### src/rtl/min_distance_selector_if.sv
// min_distance_selector_if: control, result and distance-store signals of the next-node selector
`ifndef DEFAULT_INDEX_WIDTH
`define DEFAULT_INDEX_WIDTH 3
`endif
`ifndef DEFAULT_VALUE_WIDTH
`define DEFAULT_VALUE_WIDTH 8
`endif
interface min_distance_selector_if #(
    parameter int INDEX_WIDTH = `DEFAULT_INDEX_WIDTH,
    parameter int VALUE_WIDTH = `DEFAULT_VALUE_WIDTH
);
    logic                   start;
    logic                   clear;
    logic                   mark_en;
    logic [INDEX_WIDTH-1:0] mark_index;
    logic                   busy;
    logic                   done;
    logic                   found;
    logic [INDEX_WIDTH-1:0] min_index;
    logic [VALUE_WIDTH-1:0] min_value;
    logic                   store_get_en;
    logic [INDEX_WIDTH-1:0] store_index;
    logic [VALUE_WIDTH-1:0] store_value;
    modport slave (
        input  start, clear, mark_en, mark_index, store_value,
        output busy, done, found, min_index, min_value, store_get_en, store_index
    );
    modport master (
        output start, clear, mark_en, mark_index, store_value,
        input  busy, done, found, min_index, min_value, store_get_en, store_index
    );
endinterface

### src/rtl/min_distance_selector.sv
// min_distance_selector: scans all nodes and returns the unvisited one with the smallest finite distance (MINSEL_SKIP_VISITED_EN suppresses reads of visited nodes)
`ifndef DEFAULT_MAX_NODES
`define DEFAULT_MAX_NODES 8
`endif
`ifndef DEFAULT_INDEX_WIDTH
`define DEFAULT_INDEX_WIDTH 3
`endif
`ifndef DEFAULT_VALUE_WIDTH
`define DEFAULT_VALUE_WIDTH 8
`endif
module min_distance_selector #(
    parameter int MAX_NODES   = `DEFAULT_MAX_NODES,
    parameter int INDEX_WIDTH = `DEFAULT_INDEX_WIDTH,
    parameter int VALUE_WIDTH = `DEFAULT_VALUE_WIDTH
) (
    input logic                   clock,
    input logic                   reset,
    min_distance_selector_if.slave bus
);
    typedef enum logic [1:0] {IDLE, SCAN, DRAIN, DONE} state_t;
    state_t                 state_q;
    logic [MAX_NODES-1:0]   visited_q, visited_d, snap_q;
    logic [INDEX_WIDTH-1:0] idx_q, nxt_idx, pend_idx_q, min_index_q;
    logic [VALUE_WIDTH-1:0] min_value_q;
    logic                   get_en_q, pend_vld_q, found_q, busy_q, done_q;
    logic                   mark_ok, hit, last, first_en, nxt_en;
    assign bus.busy         = busy_q;
    assign bus.done         = done_q;
    assign bus.found        = found_q;
    assign bus.min_index    = min_index_q;
    assign bus.min_value    = min_value_q;
    assign bus.store_get_en = get_en_q;
    assign bus.store_index  = idx_q;
    // live bitmap update, compare qualification and next-read enable
    always_comb begin
        mark_ok   = bus.mark_en && (32'(bus.mark_index) < MAX_NODES);
        visited_d = bus.clear ? '0 : visited_q | (mark_ok ? (MAX_NODES'(1) << bus.mark_index) : '0);
        nxt_idx   = idx_q + INDEX_WIDTH'(1);
        last      = idx_q == INDEX_WIDTH'(MAX_NODES - 1);
        hit       = pend_vld_q && ~|(snap_q & (MAX_NODES'(1) << pend_idx_q))
                    && bus.store_value != '1 && bus.store_value < min_value_q;
`ifdef MINSEL_SKIP_VISITED_EN
        first_en  = !visited_q[0];
        nxt_en    = ~|(snap_q & (MAX_NODES'(1) << nxt_idx));
`else
        first_en  = 1'b1;
        nxt_en    = 1'b1;
`endif
    end
    // scan FSM: issue one index per cycle, compare one cycle later, pulse done after the last compare
    always_ff @(posedge clock or negedge reset) begin
        if (!reset) begin
            state_q     <= IDLE;
            visited_q   <= '0;
            snap_q      <= '0;
            idx_q       <= '0;
            get_en_q    <= 1'b0;
            pend_vld_q  <= 1'b0;
            pend_idx_q  <= '0;
            min_index_q <= '0;
            min_value_q <= '1;
            found_q     <= 1'b0;
            busy_q      <= 1'b0;
            done_q      <= 1'b0;
        end else begin
            visited_q  <= visited_d;
            done_q     <= 1'b0;
            pend_vld_q <= state_q == SCAN;
            pend_idx_q <= idx_q;
            if (hit) begin
                min_value_q <= bus.store_value;
                min_index_q <= pend_idx_q;
                found_q     <= 1'b1;
            end
            case (state_q)
                IDLE: if (bus.start) begin
                    state_q     <= SCAN;
                    busy_q      <= 1'b1;
                    snap_q      <= visited_q;
                    min_value_q <= '1;
                    min_index_q <= '0;
                    found_q     <= 1'b0;
                    idx_q       <= '0;
                    get_en_q    <= first_en;
                end
                SCAN: if (last) begin
                    state_q  <= DRAIN;
                    get_en_q <= 1'b0;
                end else begin
                    idx_q    <= nxt_idx;
                    get_en_q <= nxt_en;
                end
                DRAIN: begin
                    state_q <= DONE;
                    busy_q  <= 1'b0;
                    done_q  <= 1'b1;
                end
                default: state_q <= IDLE;
            endcase
        end
    end
endmodule

### src/flat_wrapper.sv
// flat-port wrapper written by rule: the top's interface ports become plain ports
module min_distance_selector_flat 
#(
    parameter int MAX_NODES   = `DEFAULT_MAX_NODES,
    parameter int INDEX_WIDTH = `DEFAULT_INDEX_WIDTH,
    parameter int VALUE_WIDTH = `DEFAULT_VALUE_WIDTH
)
  (clock, reset, bus_start, bus_clear, bus_mark_en, bus_mark_index, bus_store_value, bus_busy, bus_done, bus_found, bus_min_index, bus_min_value, bus_store_get_en, bus_store_index);
  min_distance_selector_if #(.INDEX_WIDTH(INDEX_WIDTH), .VALUE_WIDTH(VALUE_WIDTH)) bus_i ();
  input logic clock;
  input logic reset;
  input wire logic [$bits(bus_i.start)-1:0] bus_start;
  input wire logic [$bits(bus_i.clear)-1:0] bus_clear;
  input wire logic [$bits(bus_i.mark_en)-1:0] bus_mark_en;
  input wire logic [$bits(bus_i.mark_index)-1:0] bus_mark_index;
  input wire logic [$bits(bus_i.store_value)-1:0] bus_store_value;
  output wire logic [$bits(bus_i.busy)-1:0] bus_busy;
  output wire logic [$bits(bus_i.done)-1:0] bus_done;
  output wire logic [$bits(bus_i.found)-1:0] bus_found;
  output wire logic [$bits(bus_i.min_index)-1:0] bus_min_index;
  output wire logic [$bits(bus_i.min_value)-1:0] bus_min_value;
  output wire logic [$bits(bus_i.store_get_en)-1:0] bus_store_get_en;
  output wire logic [$bits(bus_i.store_index)-1:0] bus_store_index;
  assign bus_i.start = bus_start;
  assign bus_i.clear = bus_clear;
  assign bus_i.mark_en = bus_mark_en;
  assign bus_i.mark_index = bus_mark_index;
  assign bus_i.store_value = bus_store_value;
  assign bus_busy = bus_i.busy;
  assign bus_done = bus_i.done;
  assign bus_found = bus_i.found;
  assign bus_min_index = bus_i.min_index;
  assign bus_min_value = bus_i.min_value;
  assign bus_store_get_en = bus_i.store_get_en;
  assign bus_store_index = bus_i.store_index;
  min_distance_selector #(.MAX_NODES(MAX_NODES), .INDEX_WIDTH(INDEX_WIDTH), .VALUE_WIDTH(VALUE_WIDTH)) u_core (.clock(clock), .reset(reset), .bus(bus_i));
endmodule
### config.mk
export PLATFORM = asap7
export DESIGN_NAME = min_distance_selector_flat
export DESIGN_NICKNAME = d
export VERILOG_FILES = /design/src/rtl/min_distance_selector_if.sv /design/src/rtl/min_distance_selector.sv /design/src/flat_wrapper.sv
export SDC_FILE = /design/constraint.sdc
export NUM_CORES = 1
export LEC_CHECK = 0
export ABC_AREA = 1
export BUFFER_PORTS_ARGS = -buffer_cell BUFx3_ASAP7_75t_R
export CAP_MARGIN = 20
export CORE_UTILIZATION = 55
export CORNER = BC
export DETAILED_ROUTE_END_ITERATION = 7
export GPL_TIMING_DRIVEN = 0
export PLACE_DENSITY = 0.89
export SYNTH_ARGS = -nofsm -noshare
export SYNTH_HDL_FRONTEND = slang
export SYNTH_SLANG_ARGS = --single-unit
### constraint.sdc
# times in ps, capacitances in fF
create_clock -name clock -period 321 [get_ports clock]
set_input_delay 16.05 -clock clock [delete_from_list [all_inputs] [get_ports clock]]
set_output_delay 16.05 -clock clock [all_outputs]
set_load 5 [all_outputs]
==> results of run 1 <==
-- path summary, 6_finish.rpt --
kind | end | cells after the start
setup / recovery | u_core.bus.min_index[0] | 9
hold / removal | u_core.visited_q[7] | 3
setup reg to reg | u_core.bus.min_index[0] | 9
hold reg to reg | u_core.pend_idx_q[2] | 1
max in group asynchronous | u_core.bus.busy | 4
min in group clock | u_core.visited_q[7] | 4
-- metrics by stage --
stage / std cells / total power [mW] / instance area (um^2) / hold slack, ps
after CTS: 381 / 1.14 / 42.2 / 0.383
after detailed placement: 354 / 1.03 / 40.1 / 31.5
final: 382 / 1.14 / 42.3 / 0.125
after global placement: 354 / 1.02 / 40.1 / 32.0
after floorplan: 268 / 0.912 / 35.8 / -9.74
after global routing: 382 / 1.18 / 42.3 / 0.313
-- logic make-up (layout without fill, tap and decap cells) --
logic type,after synthesis,after routing,synth area share
other,1,40,0.00128
AOI/OAI and AO/OA,47,47,0.156
adders and majority gates,1,1,0.00385
DFF,40,40,0.445
and+or+nand+nor,89,89,0.298
xor gates and xnor gates,6,6,0.0282
buffers and inverters,45,103,0.0688
-- flip-flops by register name, summed over array words and instances, names as in the netlist --
register	cells
u_core.bus.min_value	8
u_core.snap_q	8
u_core.visited_q	8
u_core.bus.min_index	3
u_core.bus.store_index	3
u_core.pend_idx_q	3
u_core.state_q	2
u_core.bus.busy	1
u_core.bus.done	1
u_core.bus.found	1
u_core.bus.store_get_en	1
u_core.pend_vld_q	1
-- synth_stat cells (all sizes together) --
library cell | count | area (um^2)
DFFASRHQN | 40 | 15.2
INV | 38 | 1.71
NOR2 | 25 | 2.36
AOI21 | 24 | 2.80
NAND2 | 21 | 2.07
NAND3 | 16 | 2.57
OAI21 | 15 | 1.75
AND2 | 12 | 1.22
OR4 | 8 | 0.816
BUF | 7 | 0.642
AO21 | 5 | 0.437
NOR3 | 5 | 0.933
XOR2 | 4 | 0.642
OA21 | 2 | 0.204
XNOR2 | 2 | 0.321
AND3 | 1 | 0.0875
AO32 | 1 | 0.117
MAJ | 1 | 0.131
OR3 | 1 | 0.0875
TIEHI | 1 | 0.0437
-- per-layer routing --
| metal | up-vias | global-route usage | share of wire |
|---|---|---|---|
| M3 | 108 | 0.165 | 0.54 |
| M1 | 880 | - | - |
| M6 | 0 | 0 | 0 |
| M4 | 25 | 0.0236 | 0.082 |
| M2 | 1236 | 0.158 | 0.34 |
| M5 | 0 | 0.0237 | 0.034 |
| M7 | - | 0 | 0 |
-- worst register-to-register path, stage by stage, from the launching register on --
cell	delay, ps
DFFASRHQNx1	65
INVx4	18
NAND2x2	10
NOR2x1	10
NOR2x1	9
AOI21x1	18
NOR3x2	32
NAND2x2	31
OAI21x1	15
NOR2x2	9
-- power breakdown --
part           total [mW]  leakage [nW]  switching [mW]  internal, mW
Combinational       0.661          15.1           0.393         0.267
Clock               0.113         0.560          0.0667        0.0462
Sequential          0.365          4.60          0.0751         0.290
Total                1.14          20.3           0.535         0.604
-- area by class of cell --
| type | count | area (um^2) |
|---|---|---|
| Buffer | 7 | 0.642 |
| Clock buffer | 6 | 0.598 |
| Clock inverter | 2 | 0.160 |
| Fill cell | 296 | 16.9 |
| Inverter | 38 | 1.71 |
| Multi-Input combinational cell | 143 | 16.5 |
| Sequential cell | 40 | 15.2 |
| Tap cell | 56 | 1.63 |
| Tie cell | 40 | 1.75 |
| Timing Repair Buffer | 50 | 4.08 |
==> run_results.csv, run 1 <==
group,metric,value,unit
die,top_level_ports,34,
timing,setup_viol,0,
drt,drtIter0Drc,57,
global_routing,grt_overflow,0,
global_routing,grt_max_degree,22,
worst_hold_path,hold_path.class,"in -> async",
die,fp.dieH,9.87,um
cts,ctsResizeCount,0,
critical_path,startpoint_type,"register",
global_routing,first_global_vias,2199,
cts,numCtsBuffers,5,
drt,drc,0,
die,core_area,59.2,um^2
logic_synthesis,synth_seq_cells,40,
cts,cts_setup_buffers,0,
drt,routed_via_density,5.89,
critical_path,crit_buf_inv,1,
critical_path,ff2ff_setup_slack,94,ps
logic_synthesis,synth.distinct_cells,28,
critical_path,reg2reg_from,"u_core.pend_idx_q[1]",
critical_path,cp_data_arrival_time,254,ps
drt,wl_m2,190,um
timing,maxSlewViolCount,0,
cts,clk_pin_slew,28,ps
cts,clkSinkCount,40,
drt,routed_wl,561,um
critical_path,critPathCaptureType,"register",
cts,hold_buffers,19,
drt,wl_per_cell,1.47,um
run,cap_violations,0,
timing,tightest_slew,65.8,ps
final_layout,drive_above_1_share,0.291,
drt,postRouteAntennaNets,0,
timing,fin_crit_sh,0.706,
cts,root_buffer,"BUFx2",
critical_path,critPathRequiredTime,348,ps
critical_path,cp_slowest_cell,"DFFASRHQNx1",
final_layout,syn2layout_area_growth,24.0,%
power,max-vdd-ir-drop,0.00551,V
logic_synthesis,synthCells,229,
power,p_per_area,26900,nW/um^2
place,port_buffers,30,
drt,m4WireLength,46,um
timing,worst_slack,94.3,ps
logic_synthesis,syn_area,34.1,um^2
timing,maxSlewHeadroom,0.795,
logic_synthesis,ys_warn_count,1,
logic_synthesis,syn_avg_cell_area,0.149,um^2
critical_path,cp_max_fo,9,
final_layout,layout_common_cells,"40 x DFFASRHQNx1, 40 x TIEHIx1, 37 x INVx1",
die,die_w,9.87,um
logic_synthesis,synth-seq-area-share,0.445,
drt,first_pass_iters,2,
drt,dr_total_vias,2249,
timing,tns,0,ps
cts,clk_path_buf_depth,2,
critical_path,crit_start,"u_core.pend_idx_q[1]",
cts,cts_tree,"done",
critical_path,crit_family,"simple AND/OR/NAND/NOR gates",
place,place_hpwl,420,um
critical_path,worstPathCellList,"INVx4 -> NAND2x2 -> NOR2x1 -> NOR2x1 -> AOI21x1 -> NOR3x2 -> NAND2x2 -> OAI21x1 -> NOR2x2",
final_layout,diodes,0,
cts,htree_num_levels,2,
cts,clkLatencyLatePin,40,ps
critical_path,cp_slowest_stage_delay,65,ps
power,power.leakage,20.3,nW
final_layout,utilization,0.714,
global_routing,grtUsageTotal,0.0763,
place,gp_congestion,0.516,
timing,fmax,4410,MHz
die,fp-row-count,28,
timing,clock_skew,3.92,ps
run_status,status,"complete, no violations",
critical_path,crit_type,"reg -> reg",
timing,hold_viol_final,0,
die,start_util,0.576,
final_layout,num-nets-final,341,
global_routing,grt_pass1_wl,978,um
timing,min_period,227,ps
timing,rsz0062_at_grt,"false",
place,post-place-ws,97.0,ps
drt,dr_wl_m3,304,um
die,die-area,97.5,um^2
Power figures use the tool's default switching activity.
==> inputs of run 2 (changes only) <==
clock period = 231 ps   (was 321 ps; I/O delays follow)
==> run 2 against run 1 <==
Critical path depth did not move. Worst hold slack improved by 1.8 ps. Design area rose by 2.0%. Sequential cell count did not move. Critical endpoint unchanged. Wire length rose by 2.0%.
==> run_results.csv, run 2 (synthesis gave the netlist of run 1 again) <==
group,metric,value,unit
critical_path,ff2ff_setup_slack,12,ps
critical_path,crit_buf_inv,1,
timing,fin_hold_ws,1.88,ps
die,start_util,0.576,
worst_hold_path,whs_path_depth,4,
drt,routed_via_density,5.86,
critical_path,cp_slowest_cell,"DFFASRHQNx1",
die,die-area,97.5,um^2
critical_path,crit_family,"simple AND/OR/NAND/NOR gates",
die,fp.dieH,9.87,um
drt,postRouteAntennaNets,0,
timing,clock_skew,4.04,ps
worst_hold_path,hold_path.class,"in -> reg",
power,p_switching,0.747,mW
critical_path,startpoint_type,"register",
global_routing,first_global_vias,2248,
drt,first_pass_iters,2,
global_routing,grt_max_degree,33,
critical_path,crit_start,"u_core.pend_idx_q[1]",
power,power.leakage,21.0,nW
timing,tns,0,ps
power,sequentialPowerShare,0.316,
timing,maxSlewHeadroom,0.664,
critical_path,reg2reg_from,"u_core.pend_idx_q[1]",
final_layout,drive_above_1_share,0.315,
run,cap_violations,0,
global_routing,grt_pass1_wl,993,um
die,core_area,59.2,um^2
timing,setup_viol,0,
power,p_total,1.60,mW
drt,routed_wl,572,um
critical_path,crit_type,"reg -> reg",
run_status,status,"complete, no violations",
die,top_level_ports,34,
drt,dr_total_vias,2303,
critical_path,cp_data_arrival_time,247,ps
power,max-vdd-ir-drop,0.00767,V
power,p_sw_frac,0.467,
place,port_buffers,30,
timing,fmax,4560,MHz
timing,fin_crit_sh,0.949,
timing,maxSlewViolCount,0,
critical_path,worst_r2r_endpoint,"u_core.bus.min_index[0]",
final_layout,design_area,43.1,um^2
cts,numCtsBuffers,5,
power,p_clk_frac,0.098,
cts,clk_pin_slew,28,ps
place,place_area,40.1,um^2
cts,cts_tree,"done",
timing,hold_viol_final,0,
critical_path,crit_cells,9,
critical_path,cp_max_fo,9,
cts,htree_num_levels,2,
critical_path,reg2regPathDepth,9,
critical_path,critPathCaptureType,"register",
cts,clkLatencyLatePin,40,ps
global_routing,grtUsageTotal,0.0774,
drt,wl_per_cell,1.46,um
timing,tightest_slew,108,ps
drt,drc,0,
critical_path,critPathRequiredTime,258,ps
final_layout,diodes,0,
timing,min_period,219,ps
cts,ctsResizeCount,0,
final_layout,syn2layout_area_growth,26.5,%
critical_path,cp-endpoint,"u_core.bus.min_index[0]",
critical_path,cp_slowest_stage_delay,61,ps
place,place_hpwl,420,um
power,p_comb_frac,0.586,
die,die_w,9.87,um
power,p_per_area,37100,nW/um^2
cts,root_buffer,"BUFx2",
global_routing,grt_overflow,0,
place,gp_congestion,0.516,
cts,clk_path_buf_depth,2,
final_layout,num-nets-final,352,
cts,clkSinkCount,40,
critical_path,worstPathCellList,"INVx4 -> NAND2x2 -> NOR2x1 -> NOR2x1 -> AOI21x1 -> NOR3x2 -> NAND2x2 -> OAI21x1 -> NOR2x2",
die,fp-row-count,28,
power,p_int,0.852,mW
timing,rsz0062_at_grt,"false",
final_layout,layout_common_cells,"40 x DFFASRHQNx1, 40 x TIEHIx1, 37 x INVx1, 37 x BUFx2, 34 x BUFx3",
worst_hold_path,hp-start,"bus_store_value[4]",
drt,drtIter0Drc,46,
-- run 2: cell types whose count changed in the layout (fill, tap and decap cells not counted) --
cell   previous run  this run
BUFx2            29        37
BUFx3            31        34
-- run 2: worst min-delay path by stage --
stage / to / slack, ps
global route: u_core.bus.min_value[4] / 0.08
CTS: u_core.bus.min_value[4] / 0.7
floorplan: u_core.bus.min_value[0] / -14
finish: u_core.bus.min_value[4] / 2
global placement: u_core.visited_q[2] / 27
detailed placement: u_core.visited_q[2] / 27
-- run 2: power groups by stage --
stage | combinational, mW | clock [mW] | sequential [mW]
finish | 0.937 | 0.157 | 0.506
global route | 0.976 | 0.164 | 0.514
CTS | 0.925 | 0.157 | 0.508
detailed placement | 0.914 | 0 | 0.517
global placement | 0.900 | 0 | 0.513
floorplan | 0.762 | 0 | 0.505
-- run 2: what timing repair did --
item                                    4_1_cts  5_1_grt
setup buffers                                 0        3
hold buffers                                 28        0
endpoints found under the setup margin        0        3
endpoints found under the hold margin        57        0
-- run 2: layout make-up --
cell class	instances	area [um^2]
plain buffers	7	0.642
multi-input cells	143	16.5
repair buffers	61	4.93
clock inverters	2	0.160
flip-flops and latches	40	15.2
clock buffers	6	0.598
inverters	38	1.71
fillers	285	16.1
well taps	56	1.63
tie cells	40	1.75
-- run 2: tightest hold or removal path, stage by stage --
cell	delay, ps
BUFx2	11
BUFx3	14
NAND3x1	13
NAND3x1	7
-- run 2: metal layers --
| layer | vias up | wire length [um] | GRT usage | part of all wire |
|---|---|---|---|---|
| M7 | - | 0 | 0 | 0 |
| M6 | 0 | 0 | 0 | 0 |
| M5 | 0 | 19 | 0.0237 | 0.033 |
| M4 | 25 | 47 | 0.0252 | 0.082 |
| M3 | 105 | 312 | 0.170 | 0.55 |
| M2 | 1271 | 192 | 0.156 | 0.34 |
| M1 | 902 | - | - | - |
-- run 2: through the flow --
stage                     std cells  setup slack [ps]   util
after detailed placement        354              7.01  0.677
after CTS                       390              2.61  0.724
after floorplan                 268              19.7      -
after global routing            393             0.149  0.729
final                           393              11.9  0.729
after global placement          354              9.20  0.677
==> inputs of run 3 (changes only) <==
clock period = 265 ps   (was 231 ps; I/O delays follow)
==> run 3 against run 2 <==
Maximum frequency fell by 3.4%. Sequential cell count did not move. Count of clock-buffer cells in the layout did not move. Global-route usage fell by 0.20 points. Non-clock buffer count fell by 8. Wire length fell by 2.3%. Critical path type unchanged. Largest cell class unchanged. Largest power group unchanged.
==> run_results.csv, run 3 (synthesis gave the netlist of run 1 again) <==
group,metric,value,unit
critical_path,cp_data_arrival_time,254,ps
cts,hold_buffers,20,
cts,cts_setup_buffers,0,
worst_hold_path,hp-start,"bus_store_value[0]",
timing,rsz0062_at_grt,"false",
worst_hold_path,whs_path_depth,4,
power,p_int,0.732,mW
die,top_level_ports,34,
timing,clock_skew,3.90,ps
critical_path,reg2reg_from,"u_core.pend_idx_q[1]",
die,fp.dieH,9.87,um
drt,drc,0,
cts,numCtsBuffers,5,
place,place_hpwl,420,um
cts,clkSinkCount,40,
global_routing,grtUsageTotal,0.0754,
drt,drtIter0Drc,42,
critical_path,crit_type,"reg -> reg",
timing,maxSlewViolCount,0,
cts,root_buffer,"BUFx2",
final_layout,num-nets-final,344,
run,cap_violations,0,
final_layout,design_area,42.5,um^2
power,max-vdd-ir-drop,0.00668,V
timing,tns,0,ps
final_layout,layout_common_cells,"40 x DFFASRHQNx1, 40 x TIEHIx1, 37 x INVx1",
critical_path,critPathCaptureType,"register",
final_layout,diodes,0,
power,p_switching,0.648,mW
critical_path,worst_r2r_endpoint,"u_core.bus.min_index[0]",
drt,wl_per_cell,1.45,um
power,p_sw_frac,0.470,
power,p_clk_frac,0.099,
drt,first_pass_iters,3,
drt,routed_via_density,5.86,
timing,min_period,227,ps
timing,fin_crit_sh,0.856,
power,p_total,1.38,mW
global_routing,grt_overflow,0,
place,port_buffers,30,
final_layout,fill_cells,296,
place,gp_congestion,0.516,
die,die-area,97.5,um^2
power,p_per_area,32500,nW/um^2
cts,clkLatencyLatePin,40,ps
timing,tightest_slew,103,ps
global_routing,first_global_vias,2196,
critical_path,critPathRequiredTime,293,ps
cts,htree_num_levels,2,
timing,fmax,4410,MHz
critical_path,cp_max_fo,9,
final_layout,drive_above_1_share,0.298,
critical_path,reg2regPathDepth,9,
die,die_w,9.87,um
worst_hold_path,hold_path.class,"in -> reg",
cts,clk_path_buf_depth,2,
die,core_area,59.2,um^2
final_layout,utilization,0.718,
run_status,status,"complete, no violations",
critical_path,ff2ff_setup_slack,38,ps
timing,setup_viol,0,
drt,dr_total_vias,2256,
place,place_area,40.1,um^2
worst_hold_path,min_to,"u_core.bus.min_value[0]",
die,start_util,0.576,
cts,clk_pin_slew,30,ps
timing,fin_hold_ws,0.830,ps
drt,routed_wl,559,um
power,power.leakage,20.4,nW
cts,ctsResizeCount,0,
final_layout,syn2layout_area_growth,24.6,%
global_routing,grt_max_degree,33,
timing,maxSlewHeadroom,0.679,
die,fp-row-count,28,
power,sequentialPowerShare,0.320,
timing,hold_viol_final,0,
global_routing,grt_pass1_wl,971,um
drt,postRouteAntennaNets,0,
critical_path,startpoint_type,"register",
power,p_comb_frac,0.581,
cts,cts_tree,"done",
## run 3: cell types whose count changed in the layout (fill, tap and decap cells not counted), sizes merged
cell	previous run	this run
BUF	74	66
## run 3: power by group through the flow
stage                     Sequential [mW]  Clock [mW]  Combinational (mW)
after floorplan                     0.440           0               0.664
after global placement              0.447           0               0.784
after detailed placement            0.450           0               0.797
after CTS                           0.443       0.137               0.804
after global routing                0.450       0.143               0.835
final                               0.442       0.136               0.801
## run 3: how the worst max path moves through the flow
stage	startpoint	end	slack (ps)	depth (start not counted)
global route	u_core.pend_idx_q[1]	u_core.bus.min_index[0]	26	9
global placement	u_core.pend_idx_q[1]	u_core.bus.min_index[1]	43	9
detailed placement	u_core.pend_idx_q[1]	u_core.bus.min_index[0]	41	9
CTS	u_core.pend_idx_q[1]	u_core.bus.min_index[0]	37	9
finish	u_core.pend_idx_q[1]	u_core.bus.min_index[0]	38	9
floorplan	u_core.pend_idx_q[1]	u_core.bus.min_index[0]	54	9
## run 3: worst max-delay path: stages (launching register included)
cell and delay [ps]:
DFFASRHQNx1 65, INVx4 17, NAND2x2 9, NOR2x1 9, NOR2x1 9, AOI21x1 18, NOR3x2 32, NAND2x2 31
OAI21x1 15, NOR2x2 8
## run 3: layout make-up
cell class	count	area, um^2	share of cell area
tie cells	40	1.75	0.0412
repair buffers	53	4.30	0.101
clock buffers	6	0.598	0.0141
plain buffers	7	0.642	0.0151
multi-input cells	143	16.5	0.389
inverters	38	1.71	0.0401
flip-flops and latches	40	15.2	0.357
well taps	56	1.63	0.0384
clock inverters	2	0.160	0.00377
## run 3: metrics by stage
stage               std cells  worst slack, ps
floorplan                 268             53.7
global placement          354             43.2
detailed placement        354             41.0
CTS                       382             36.6
global route              385             26.2
finish                    385             38.2
## run 3: per-layer routing
layer	part of all wire	up-vias	wire (um)	GRT usage
M7	0	-	0	0
M6	0	0	0	0
M5	0.034	0	19	0.0237
M4	0.079	22	44	0.0236
M3	0.55	101	305	0.163
M2	0.34	1247	190	0.156
M1	-	886	-	-
